[config.mk]
export PLATFORM = asap7
export DESIGN_NAME = alu_sequencer
export DESIGN_NICKNAME = d
export VERILOG_FILES = /design/src/rtl/alu_seq_pkg.sv /design/src/rtl/alu_sequencer_instr_decode.sv /design/src/rtl/alu_sequencer.sv
export SDC_FILE = /design/constraint.sdc
export NUM_CORES = 1
export LEC_CHECK = 0
export ABC_AREA = 1
export BUFFER_PORTS_ARGS = -buffer_cell BUFx2_ASAP7_75t_R
export CAP_MARGIN = 20
export CORE_UTILIZATION = 50
export CORNER = TC
export DETAILED_ROUTE_END_ITERATION = 10
export PLACE_DENSITY = 0.77
export SLEW_MARGIN = 20
export SYNTH_ARGS = -nofsm -noshare
export SYNTH_HDL_FRONTEND = slang
export SYNTH_HIERARCHICAL = 1
export SYNTH_MINIMUM_KEEP_SIZE = 0
export SYNTH_SLANG_ARGS = --single-unit
[constraint.sdc]
# times in ps, capacitances in fF
create_clock -name clk -period 260 [get_ports clk]
set_input_delay 52 -clock clk [delete_from_list [all_inputs] [get_ports clk]]
set_output_delay 52 -clock clk [all_outputs]
set_load 0.5 [all_outputs]
[src/rtl/alu_seq_pkg.sv]
// alu_seq_pkg
//   Shared types and constants for the ALU sequencer: instruction field
//   positions, datapath widths, the opcode enum and the controller state enum.
//   No ports (package).
package alu_seq_pkg;

    localparam int OP_WIDTH    = 3;
    localparam int PC_WIDTH    = 8;
    localparam int INSTR_WIDTH = 9;

    // Instruction layout: op [8:6], ra [5:3], rb [2:0]
    localparam int OP_MSB = 8;
    localparam int RA_LSB = 3;
    localparam int RB_LSB = 0;

    typedef enum logic [2:0] {
        OP_AND  = 3'd0,
        OP_OR   = 3'd1,
        OP_ADD  = 3'd2,
        OP_SRL  = 3'd3,
        OP_SRA  = 3'd4,
        OP_BEQ  = 3'd5,
        OP_MEM  = 3'd6,
        OP_HALT = 3'd7
    } opcode_t;

    typedef enum logic [2:0] {
        S_IDLE   = 3'd0,
        S_FETCH  = 3'd1,
        S_DECODE = 3'd2,
        S_EXEC   = 3'd3,
        S_MEM    = 3'd4,
        S_WB     = 3'd5,
        S_HALT   = 3'd6
    } state_t;

endpackage

[src/rtl/alu_sequencer_instr_decode.sv]
// instr_decode
//   Purely combinational split of the instruction register into its fields
//   and the class flags the sequencer branches on.
// Ports:
//   ir            in  instruction register
//   op            out opcode field
//   ra, rb        out register address fields
//   is_alu        out ops 0..4 (register writeback)
//   is_branch     out BEQ
//   is_mem        out load/store
//   is_store      out MEM with rb[2] set
//   is_halt       out HALT
//   writes_carry  out ADD/SRL/SRA (ops that produce a carry-out)
module instr_decode
    import alu_seq_pkg::*;
(
    input  logic [INSTR_WIDTH-1:0] ir,
    output logic [OP_WIDTH-1:0]    op,
    output logic [2:0]             ra,
    output logic [2:0]             rb,
    output logic                   is_alu,
    output logic                   is_branch,
    output logic                   is_mem,
    output logic                   is_store,
    output logic                   is_halt,
    output logic                   writes_carry
);

    opcode_t opc;

    assign opc          = opcode_t'(ir[OP_MSB -: OP_WIDTH]);
    assign op           = opc;
    assign ra           = ir[RA_LSB +: 3];
    assign rb           = ir[RB_LSB +: 3];
    assign is_alu       = opc inside {OP_AND, OP_OR, OP_ADD, OP_SRL, OP_SRA};
    assign is_branch    = (opc == OP_BEQ);
    assign is_mem       = (opc == OP_MEM);
    // rb[1:0] carry no meaning for memory ops; only rb[2] selects direction
    assign is_store     = is_mem && rb[2];
    assign is_halt      = (opc == OP_HALT);
    assign writes_carry = opc inside {OP_ADD, OP_SRL, OP_SRA};

endmodule

[src/rtl/alu_sequencer.sv]
// alu_sequencer
//   Multi-cycle fetch/decode/execute controller for the 8-bit ALU.
//   Fetches over a req/valid handshake, issues ALU opcode and register read
//   addresses, sequences register/carry/data-memory writeback and steps the PC.
//   Optional feature macro: ALU_SEQ_CARRY_WB_EN (carry write strobe in WB for
//   ADD/SRL/SRA; when undefined car_we stays 0).
// Ports:
//   clk, reset (async, active-high), start (level, honoured in IDLE/HALT)
//   imem_req/imem_addr out, imem_valid/imem_instr in  : instruction fetch
//   alu_op, ra_addr, rb_addr out; alu_zero, alu_jump in : ALU interface
//   rf_we, car_we out                                  : writeback strobes
//   dmem_req, dmem_we out; dmem_ack in                 : data memory
//   pc, halted out                                     : architectural status
//   zero_q out                                         : alu_zero captured in WB (debug)
module alu_sequencer
    import alu_seq_pkg::*;
(
    input  logic                   clk,
    input  logic                   reset,
    input  logic                   start,
    output logic                   imem_req,
    output logic [PC_WIDTH-1:0]    imem_addr,
    input  logic                   imem_valid,
    input  logic [INSTR_WIDTH-1:0] imem_instr,
    output logic [OP_WIDTH-1:0]    alu_op,
    output logic [2:0]             ra_addr,
    output logic [2:0]             rb_addr,
    input  logic                   alu_zero,
    input  logic                   alu_jump,
    output logic                   rf_we,
    output logic                   car_we,
    output logic                   dmem_req,
    output logic                   dmem_we,
    input  logic                   dmem_ack,
    output logic [PC_WIDTH-1:0]    pc,
    output logic                   halted,
    output logic                   zero_q
);

    localparam logic [PC_WIDTH-1:0] PC_ONE = PC_WIDTH'(1);
    localparam logic [PC_WIDTH-1:0] PC_TWO = PC_WIDTH'(2);

    state_t                 state_q, state_d;
    logic [PC_WIDTH-1:0]    pc_q, pc_d;
    logic [INSTR_WIDTH-1:0] ir_q, ir_d;
    logic                   carry_d;

    logic [OP_WIDTH-1:0]    dec_op;
    logic                   dec_alu, dec_branch, dec_mem, dec_store, dec_halt, dec_carry;

    instr_decode u_decode (
        .ir           (ir_q),
        .op           (dec_op),
        .ra           (ra_addr),
        .rb           (rb_addr),
        .is_alu       (dec_alu),
        .is_branch    (dec_branch),
        .is_mem       (dec_mem),
        .is_store     (dec_store),
        .is_halt      (dec_halt),
        .writes_carry (dec_carry)
    );

    // The register addresses are bit slices of IR, so they are register outputs
    // that appear in DECODE and hold until the next fetch is accepted.
    assign imem_addr = pc_q;
    assign pc        = pc_q;

    always_comb begin
        state_d = state_q;
        pc_d    = pc_q;
        ir_d    = ir_q;
        unique case (state_q)
            S_IDLE: begin
                if (start) state_d = S_FETCH;
            end
            S_FETCH: begin
                if (imem_valid) begin
                    ir_d    = imem_instr;
                    state_d = S_DECODE;
                end
            end
            S_DECODE: begin
                state_d = dec_halt ? S_HALT : S_EXEC;
            end
            S_EXEC: begin
                if (dec_branch) begin
                    state_d = S_FETCH;
                    pc_d    = pc_q + (alu_jump ? PC_TWO : PC_ONE);
                end else if (dec_mem) begin
                    state_d = S_MEM;
                end else if (dec_alu) begin
                    state_d = S_WB;
                end else begin
                    state_d = S_FETCH;
                end
            end
            S_MEM: begin
                if (dmem_ack) begin
                    if (dec_store) begin
                        state_d = S_FETCH;
                        pc_d    = pc_q + PC_ONE;
                    end else begin
                        state_d = S_WB;
                    end
                end
            end
            S_WB: begin
                state_d = S_FETCH;
                pc_d    = pc_q + PC_ONE;
            end
            S_HALT: begin
                if (start) begin
                    state_d = S_FETCH;
                    pc_d    = '0;
                end
            end
            default: state_d = S_IDLE;
        endcase
    end

`ifdef ALU_SEQ_CARRY_WB_EN
    assign carry_d = (state_d == S_WB) && dec_carry;
`else
    logic carry_unused;
    assign carry_unused = dec_carry;
    assign carry_d      = 1'b0;
`endif

    always_ff @(posedge clk or posedge reset) begin
        if (reset) begin
            state_q <= S_IDLE;
            pc_q    <= '0;
            ir_q    <= '0;
        end else begin
            state_q <= state_d;
            pc_q    <= pc_d;
            ir_q    <= ir_d;
        end
    end

    // Outputs are registered from the next state so each strobe is high for
    // exactly the cycles the FSM spends in the matching state.
    always_ff @(posedge clk or posedge reset) begin
        if (reset) begin
            imem_req <= 1'b0;
            dmem_req <= 1'b0;
            dmem_we  <= 1'b0;
            rf_we    <= 1'b0;
            car_we   <= 1'b0;
            halted   <= 1'b0;
            alu_op   <= '0;
            zero_q   <= 1'b0;
        end else begin
            imem_req <= (state_d == S_FETCH);
            dmem_req <= (state_d == S_MEM);
            dmem_we  <= (state_d == S_MEM) && dec_store;
            rf_we    <= (state_d == S_WB);
            car_we   <= carry_d;
            halted   <= (state_d == S_HALT);
            alu_op   <= (state_d inside {S_EXEC, S_MEM, S_WB}) ? dec_op : '0;
            if (state_q == S_WB) zero_q <= alu_zero;
        end
    end

endmodule

==> results of run 1 <==
-- area by class of cell --
class,count,area [sq um],area share [%]
multi-input combinational,114,11.78,34.35
sequential,29,10.99,32.06
timing repair buffer,69,5.424,15.82
inverter,47,2.347,6.845
tap,52,1.516,4.422
tie,30,1.312,3.827
clock buffer,8,0.9185,2.679
-- flip-flops by register name (all words and copies together) (netlist names) --
name	cells
state_q	3
imem_req	1
rf_we	1
alu_op	3
ir_q	9
dmem_we	1
dmem_req	1
halted	1
zero_q	1
imem_addr	8
-- where the power goes --
part	internal [mW]	switching (mW)	leakage, nW
sequential	0.183	0.0264	4.57
clock	0.0611	0.0447	1.13
combinational	0.229	0.255	20.9
-- critical path: stages (launching register included) --
cell	delay, ps
DFFASRHQNx1_ASAP7_75t_R	63
BUFx6f_ASAP7_75t_R	26
INVx5_ASAP7_75t_R	10
OR3x1_ASAP7_75t_R	39
OA21x2_ASAP7_75t_R	30
OR3x2_ASAP7_75t_R	53
OAI21x1_ASAP7_75t_R	20
-- what timing repair did --
item | 4_1_cts | 5_1_grt
pin swaps | 4 | 8
gates resized for setup | 5 | 4
endpoints found under the setup margin | 21 | 22
setup buffers | 4 | 6
-- per-stage QoR --
step	total power, mW	utilization (%)	TNS [ps]
2_1_floorplan	0.5920	-	-28.18
3_3_place_gp	0.6508	62.99	-80.09
3_5_place_dp	0.6558	62.99	-111.3
4_1_cts	0.7791	65.78	0
5_1_grt	0.8333	67.01	-67.47
6_report	0.7994	67.01	-2.035
-- worst min-delay path by stage --
stage | startpoint | slack (ps) | to | cells past startpoint
final | imem_instr[2] | 19 | ir_q[2] | 2
after global routing | imem_instr[7] | 15 | ir_q[7] | 2
after CTS | imem_instr[2] | 17 | ir_q[2] | 2
after detailed placement | zero_q | 70 | zero_q | 2
after global placement | zero_q | 71 | zero_q | 2
after floorplan | imem_instr[0] | 60 | ir_q[0] | 1
-- layer usage --
metal / global-route usage [%] / part of all wire (%) / vias up
M7: 0 / 0 / -
M5: 2.839 / 4.2 / 0
M2: 13.28 / 35 / 1016
M4: 3.282 / 11 / 28
M1: - / - / 778
M6: 0 / 0 / 0
M3: 14.33 / 49 / 105
==> results_dict.tcl, run 1 <==
set metrics [dict create \
    fin_worst_skew_ps 4.477 \
    track_usage_pct 6.908 \
    routed-wl-m3_um 235 \
    io_buffer_count 46 \
    grt_pass1_vias 1841 \
    worst_setup_path_endpoint "imem_addr[7]" \
    worstSetupPathType "flip-flop to flip-flop" \
    placedInstanceArea_sq_um 32.24 \
    slew-limit-headroom_pct 72.40 \
    grt_max_degree 30 \
    worst_skew_pair.late_latency_ps 50 \
    tightest_slew_ps 88.34 \
    cts_hold_buffers 0 \
    post_synth_instance_area_sq_um 27.08 \
    tritoncts_buffer_count 5 \
    num_io_pins 48 \
    gate_count_after_technology_mapping 216 \
    drt_pass1_iterations 4 \
    layout.cells.non_filler 349 \
    route.detailed.vias_per_inst 5.521 \
    timing.critical_path.fanout_max 9 \
    start_util_pct 52.91 \
    r2r_setup_slack_ps -2 \
    critPathCaptureType "flip-flop" \
    detail_route.wirelength.m2_um 168 \
    period_needed_ps 261.7 \
    grt_pass1_wl_um 778 \
    min_period_over_period_pct 100.7 \
    m4_routed_wl_um 50 \
    setup_viol_count_final 2 \
    startpoint "state_q[2]" \
    h-tree-depth 2 \
    max-clock-path-buffers 2 \
    placeableCoreArea_sq_um 51.18 \
    vdd_ir_drop_max_mv 4.639 \
    dieHeight_um 9.358 \
    avgRoutedWirePerCell_um 1.361 \
    clkSinkCount 29 \
    rows 26 \
    numPlacedInstances 331 \
    die_area_sq_um 87.57 \
    setup_slack_ps -1.707 \
    cts_clock_pin_slew_for_the_worst_setup_and_hold_paths_ps 29 \
    place_hpwl_um 373.4 \
    r2r_start "state_q[2]" \
    critPathRequiredTime_ps 291 \
    finalHoldViolCount 0 \
    routed_wirelength_um 475 \
    finalInstanceArea_sq_um 34.29 \
    outcome "complete, but fails checks" \
    cellPowerDensity_nw_per_um2 23310 \
    critPathArrivalTime_ps 293 \
    detailroute.via_count 1927 \
    gp_congestion 0.5065 \
    root_buffer "BUFx2_ASAP7_75t_R" \
    cellLeakagePower_nw 26.57 \
    cts_tree "done" \
    syn_avg_cell_area_sq_um 0.1253 \
    grt_setup_unrepaired "yes" \
    start_kind "flip-flop" \
    fillCellCount 296 \
    post_route_cells_drive_above_1_share_pct 41.41 \
    pre_cts_ws_ps -14.29 \
    grt_overflow_total 0 \
    most-common-layout-cells "51 x BUFx2_ASAP7_75t_R, 35 x INVx1_ASAP7_75t_R, 29 x DFFASRHQNx1_ASAP7_75t_R, 29 x TIEHIx1_ASAP7_75t_R" \
    yosys_warnings 33 \
    worstHoldPathType "primary input to flip-flop" \
    finalNetCount 312 \
    areaGrowthSynthToFinish_pct 26.66 \
    max_cap_violation_count 0 \
    number_of_drc_markers_after_the_initial_detailed_route_iteration 16 \
    final_common_cell "BUFx2_ASAP7_75t_R" \
    r2r-end "imem_addr[7]" \
    antenna_cells 0 \
    hold_ws_ps 19.25 \
    violations_in_the_final_reports "setup timing" \
    worst-r2r-cell-count 6 \
    max_clock_freq_ghz 3.821 \
    final_max_slew_viol_count 0 \
    drc 0 \
    die-width_um 9.358 \
    antenna_violating_nets_post_route 0 \
]
Note: power is estimated with default switching activity, not from simulation.
==> inputs of run 2 (changes only) <==
- TNS_END_PERCENT: unset -> 50
==> results_dict.tcl, run 2 (same netlist as run 1, synthesis figures left out) <==
set metrics [dict create \
    grtUsagem3_pct 12.92 \
    worstSetupPathType "flip-flop to flip-flop" \
    largest_reg_flops 9 \
    max_cap_violation_count 0 \
    critPathArrivalTime_ps 289 \
    num_io_pins 48 \
    hold_ws_ps 19.32 \
    cts_clock_pin_slew_for_the_worst_setup_and_hold_paths_ps 27 \
    route.detailed.vias_per_inst 5.565 \
    hold_crit_depth 2 \
    grt_util_m4_pct 3.329 \
    grt_pass1_wl_um 758 \
    detailroute.via_count 1931 \
    max_clock_freq_ghz 3.880 \
    worstHoldPathType "primary input to flip-flop" \
    placeableCoreArea_sq_um 51.18 \
    fillCellCount 293 \
    period_needed_ps 257.8 \
    r2r_setup_slack_ps 2 \
    grt_overflow_total 0 \
    finalNetCount 310 \
    min_period_over_period_pct 99.14 \
    setup_slack_ps 2.235 \
    r2r-end "rf_we" \
    outcome "complete, no violations" \
    grt_max_degree 30 \
    critPathRequiredTime_ps 291 \
    finalHoldViolCount 0 \
    setup_viol_count_final 0 \
    vdd_ir_drop_max_mv 5.578 \
    worst-r2r-cell-count 7 \
    worst_skew_pair.late_latency_ps 49 \
    top_usage_layer "M2" \
    placedInstanceArea_sq_um 32.32 \
    areaGrowthSynthToFinish_pct 24.77 \
    pre_cts_ws_ps -9.122 \
    gp_congestion 0.5047 \
    rows 26 \
    r2r_start "ir_q[6]" \
    most-common-layout-cells "54 x BUFx2_ASAP7_75t_R, 35 x INVx1_ASAP7_75t_R, 29 x DFFASRHQNx1_ASAP7_75t_R, 29 x TIEHIx1_ASAP7_75t_R, 22 x OAI21x1_ASAP7_75t_R" \
    start_util_pct 52.91 \
    tightest_slew_ps 86.94 \
    routed_wirelength_um 457 \
    critPathCaptureType "flip-flop" \
    root_buffer "BUFx2_ASAP7_75t_R" \
    antenna_cells 0 \
    grt_pass1_vias 1823 \
    die-width_um 9.358 \
    m2_grt_util_pct 14.08 \
    fin_worst_skew_ps 4.151 \
    cellLeakagePower_nw 25.70 \
    dieHeight_um 9.358 \
    die_area_sq_um 87.57 \
    start_kind "flip-flop" \
    cts_tree "done" \
    max-clock-path-buffers 2 \
    clkSinkCount 29 \
    drc 0 \
    final_common_cell "BUFx2_ASAP7_75t_R" \
    place_hpwl_um 359.9 \
    tritoncts_buffer_count 5 \
    drt_pass1_iterations 2 \
    timing.critical_path.fanout_max 5 \
    worstHoldStart "imem_instr[3]" \
    h-tree-depth 2 \
    finalInstanceArea_sq_um 33.78 \
    totalNegativeSetupSlack_ps 0 \
    io_buffer_count 46 \
    slew-limit-headroom_pct 72.83 \
    number_of_drc_markers_after_the_initial_detailed_route_iteration 16 \
    grt_setup_unrepaired "yes" \
    avgRoutedWirePerCell_um 1.317 \
    regMostFlops "ir_q" \
    whs_endpoint "ir_q[3]" \
    cellPowerDensity_nw_per_um2 22500 \
    track_usage_pct 6.775 \
    post_route_cells_drive_above_1_share_pct 40.68 \
    antenna_violating_nets_post_route 0 \
    final_max_slew_viol_count 0 \
]
## run 2: report_power, final
| group | internal [mW] | switching (mW) | total [mW] |
|---|---|---|---|
| sequential | 0.183 | 0.0246 | 0.208 |
| clock | 0.0307 | 0.0417 | 0.0725 |
| combinational | 0.225 | 0.255 | 0.480 |
| total | 0.439 | 0.321 | 0.760 |
## run 2: layout make-up
class                      count  area, sq um  area share [%]
clock buffer                   8       0.5832           1.726
tap                           52        1.516           4.489
tie                           30        1.312           3.884
inverter                      47        2.362           6.992
multi-input combinational    114        11.77           34.83
timing repair buffer          67        5.249           15.54
sequential                    29        10.99           32.54
## run 2: worst max-delay path by stage
| stage | to | slack, ps | cells past startpoint | from |
|---|---|---|---|---|
| after global routing | imem_req | -5 | 7 | ir_q[6] |
| after floorplan | imem_addr[7] | -4 | 8 | state_q[2] |
| final | rf_we | 2 | 7 | ir_q[6] |
| after detailed placement | imem_addr[7] | -9 | 5 | state_q[1] |
| after CTS | imem_addr[1] | -2 | 9 | ir_q[8] |
| after global placement | imem_addr[0] | -6 | 9 | ir_q[8] |
## run 2: critical path: stages (launching register included)
cell and delay [ps]:
DFFASRHQNx1_ASAP7_75t_R 62, INVx2_ASAP7_75t_R 16, AND3x1_ASAP7_75t_R 25, OR4x2_ASAP7_75t_R 54
NAND2x1_ASAP7_75t_R 18, NOR2x1_ASAP7_75t_R 22, NAND2x2_ASAP7_75t_R 19, AND2x2_ASAP7_75t_R 23
## run 2: per-stage QoR
step / util, % / power (mW) / instances
floorplan: - / 0.5920 / 244
global placement: 63.16 / 0.6536 / 332
detailed placement: 63.16 / 0.6564 / 332
CTS: 64.70 / 0.7361 / 342
global route: 66.01 / 0.7934 / 347
finish: 66.01 / 0.7600 / 347
## run 2: timing repair
| item | 4_1_cts | 5_1_grt |
|---|---|---|
| gates cloned | 0 | 0 |
| setup endpoints to repair | 11 | 18 |
| gates resized for setup | 2 | 7 |
| setup buffers | 2 | 5 |
| hold buffers | 0 | 0 |
| pin swaps | 0 | 11 |
## run 2: routing by layer
layer	up-vias	routed length (um)
M1	774	-
M2	1030	165
M3	101	223
M4	26	48
M5	0	20
M6	0	0
M7	-	0
==> inputs of run 3 (changes only) <==
- CORE_ASPECT_RATIO: unset -> 0.7
- PLACE_DENSITY: 0.77 -> 0.74
- clock period: 260 -> 270 ps (I/O delays scaled with it)
==> results_dict.tcl, run 3 (same netlist as run 1, synthesis figures left out) <==
set metrics [dict create \
    grt_pass1_vias 1786 \
    h-tree-depth 2 \
    p_seq_share_pct 28.4 \
    grt_pass1_wl_um 761 \
    power.net_switching_mw 0.3020 \
    cts_clock_pin_slew_for_the_worst_setup_and_hold_paths_ps 25 \
    worstSetupPathType "flip-flop to flip-flop" \
    max_cap_violation_count 0 \
    gp_congestion 0.5528 \
    max-clock-path-buffers 2 \
    place_hpwl_um 377.1 \
    grt_setup_unrepaired "yes" \
    antenna_cells 0 \
    r2r-end "halted" \
    fillCellCount 305 \
    drc 0 \
    cellInternalPower_mw 0.4158 \
    route.detailed.vias_per_inst 5.618 \
    fin_worst_skew_ps 3.391 \
    finalNetCount 307 \
    areaGrowthSynthToFinish_pct 22.19 \
    rows 22 \
    r2r_start "ir_q[8]" \
    die-width_um 10.80 \
    detailroute.via_count 1882 \
    multi_input_comb_area_sq_um 11.59 \
    num_io_pins 48 \
    slew-limit-headroom_pct 73.22 \
    vdd_ir_drop_max_mv 7.704 \
    tritoncts_buffer_count 5 \
    placeableCoreArea_sq_um 51.96 \
    cellPowerDensity_nw_per_um2 21700 \
    clock_share_of_power_pct 10.3 \
    worstHoldPathType "primary input to flip-flop" \
    root_buffer "BUFx2_ASAP7_75t_R" \
    cts_tree "done" \
    most-common-layout-cells "52 x BUFx2_ASAP7_75t_R, 35 x INVx1_ASAP7_75t_R, 29 x DFFASRHQNx1_ASAP7_75t_R, 29 x TIEHIx1_ASAP7_75t_R, 22 x OAI21x1_ASAP7_75t_R" \
    period_needed_ps 268.7 \
    min_period_over_period_pct 99.50 \
    cellLeakagePower_nw 25.07 \
    cts_hold_buffers 0 \
    critPathArrivalTime_ps 300 \
    track_usage_pct 6.733 \
    tightest_slew_ps 85.71 \
    max_clock_freq_ghz 3.722 \
    power.combinational.fraction_pct 61.3 \
    finalHoldViolCount 0 \
    number_of_drc_markers_after_the_initial_detailed_route_iteration 24 \
    swShare_pct 42.07 \
    grt_max_degree 30 \
    worst_setup_path_endpoint "halted" \
    clkSinkCount 29 \
    dieHeight_um 8.157 \
    antenna_violating_nets_post_route 0 \
    hold_ws_ps 22.72 \
    largest_reg_flops 9 \
    final_common_cell "BUFx2_ASAP7_75t_R" \
    critPathCaptureType "flip-flop" \
    final_max_slew_viol_count 0 \
    ff_latch_area_sq_um 10.99 \
    timing.critical_path.fanout_max 4 \
    worst-r2r-cell-count 9 \
    start_util_pct 52.10 \
    outcome "complete, no violations" \
    die_area_sq_um 88.05 \
    startpoint "ir_q[8]" \
    r2r_setup_slack_ps 1 \
    io_buffer_count 46 \
    postLayoutCoreUtil_pct 63.66 \
    worst_skew_pair.late_latency_ps 48 \
    regMostFlops "ir_q" \
    avgRoutedWirePerCell_um 1.355 \
    drt_pass1_iterations 3 \
    routed_wirelength_um 454 \
    grt_overflow_total 0 \
    setup_viol_count_final 0 \
    critPathRequiredTime_ps 301 \
    post_route_cells_drive_above_1_share_pct 39.18 \
    start_kind "flip-flop" \
]
run 3: area by class of cell:
class                      instances  area share (%)
inverter                          47           6.963
clock buffer                       7           1.851
sequential                        29           33.23
tie                               30           3.967
timing repair buffer              64           15.07
tap                               44           3.878
multi-input combinational        114           35.04
run 3: per-stage QoR:
stage	cells	worst slack (ps)	setup TNS, ps	power (mW)	cell area [sq um]
floorplan	244	0.2696	0	0.5696	28.31
global placement	327	-4.228	-26.11	0.6356	32.24
detailed placement	327	-7.203	-50.87	0.6393	32.24
CTS	334	3.595	0	0.7148	32.91
global route	335	-4.322	-7.309	0.7477	33.08
finish	335	1.348	0	0.7178	33.08
run 3: power groups by stage:
stage                     Combinational (mW)  Sequential (mW)  Clock (mW)
after floorplan                        0.367            0.203           0
after global placement                 0.425            0.211           0
after detailed placement               0.428            0.211           0
after CTS                              0.431            0.209      0.0753
after global routing                   0.463            0.206      0.0785
final                                  0.440            0.204      0.0738
run 3: how the worst min path moves through the flow:
stage	from	cells after the start	slack [ps]	to
finish	imem_instr[4]	2	23	ir_q[4]
floorplan	imem_instr[0]	1	62	ir_q[0]
CTS	imem_instr[8]	2	22	ir_q[8]
global route	imem_instr[4]	2	20	ir_q[4]
global placement	zero_q	2	70	zero_q
detailed placement	zero_q	2	70	zero_q
run 3: repair_timing:
action / CTS / global route
pin swaps: 0 / 1
setup buffers: 0 / 1
gates resized for setup: 4 / 2
cloned: 0 / 0
endpoints found under the setup margin: 13 / 13
run 3: critical path: stages (launching register included):
cell	delay, ps
DFFASRHQNx1_ASAP7_75t_R	62
INVx2_ASAP7_75t_R	16
NAND2x2_ASAP7_75t_R	18
NOR3x1_ASAP7_75t_R	15
AND2x2_ASAP7_75t_R	23
OR3x2_ASAP7_75t_R	37
AND2x2_ASAP7_75t_R	26
BUFx3_ASAP7_75t_R	21
NAND2x2_ASAP7_75t_R	12
AND2x2_ASAP7_75t_R	22
run 3: per-layer routing:
layer | global-route usage, % | up-vias | wire length (um)
M6 | 0 | 0 | 0
M4 | 3.815 | 32 | 56
M2 | 16.45 | 975 | 185
M7 | 0 | - | 0
M1 | - | 767 | -
M5 | 2.606 | 0 | 21
M3 | 10.82 | 108 | 191
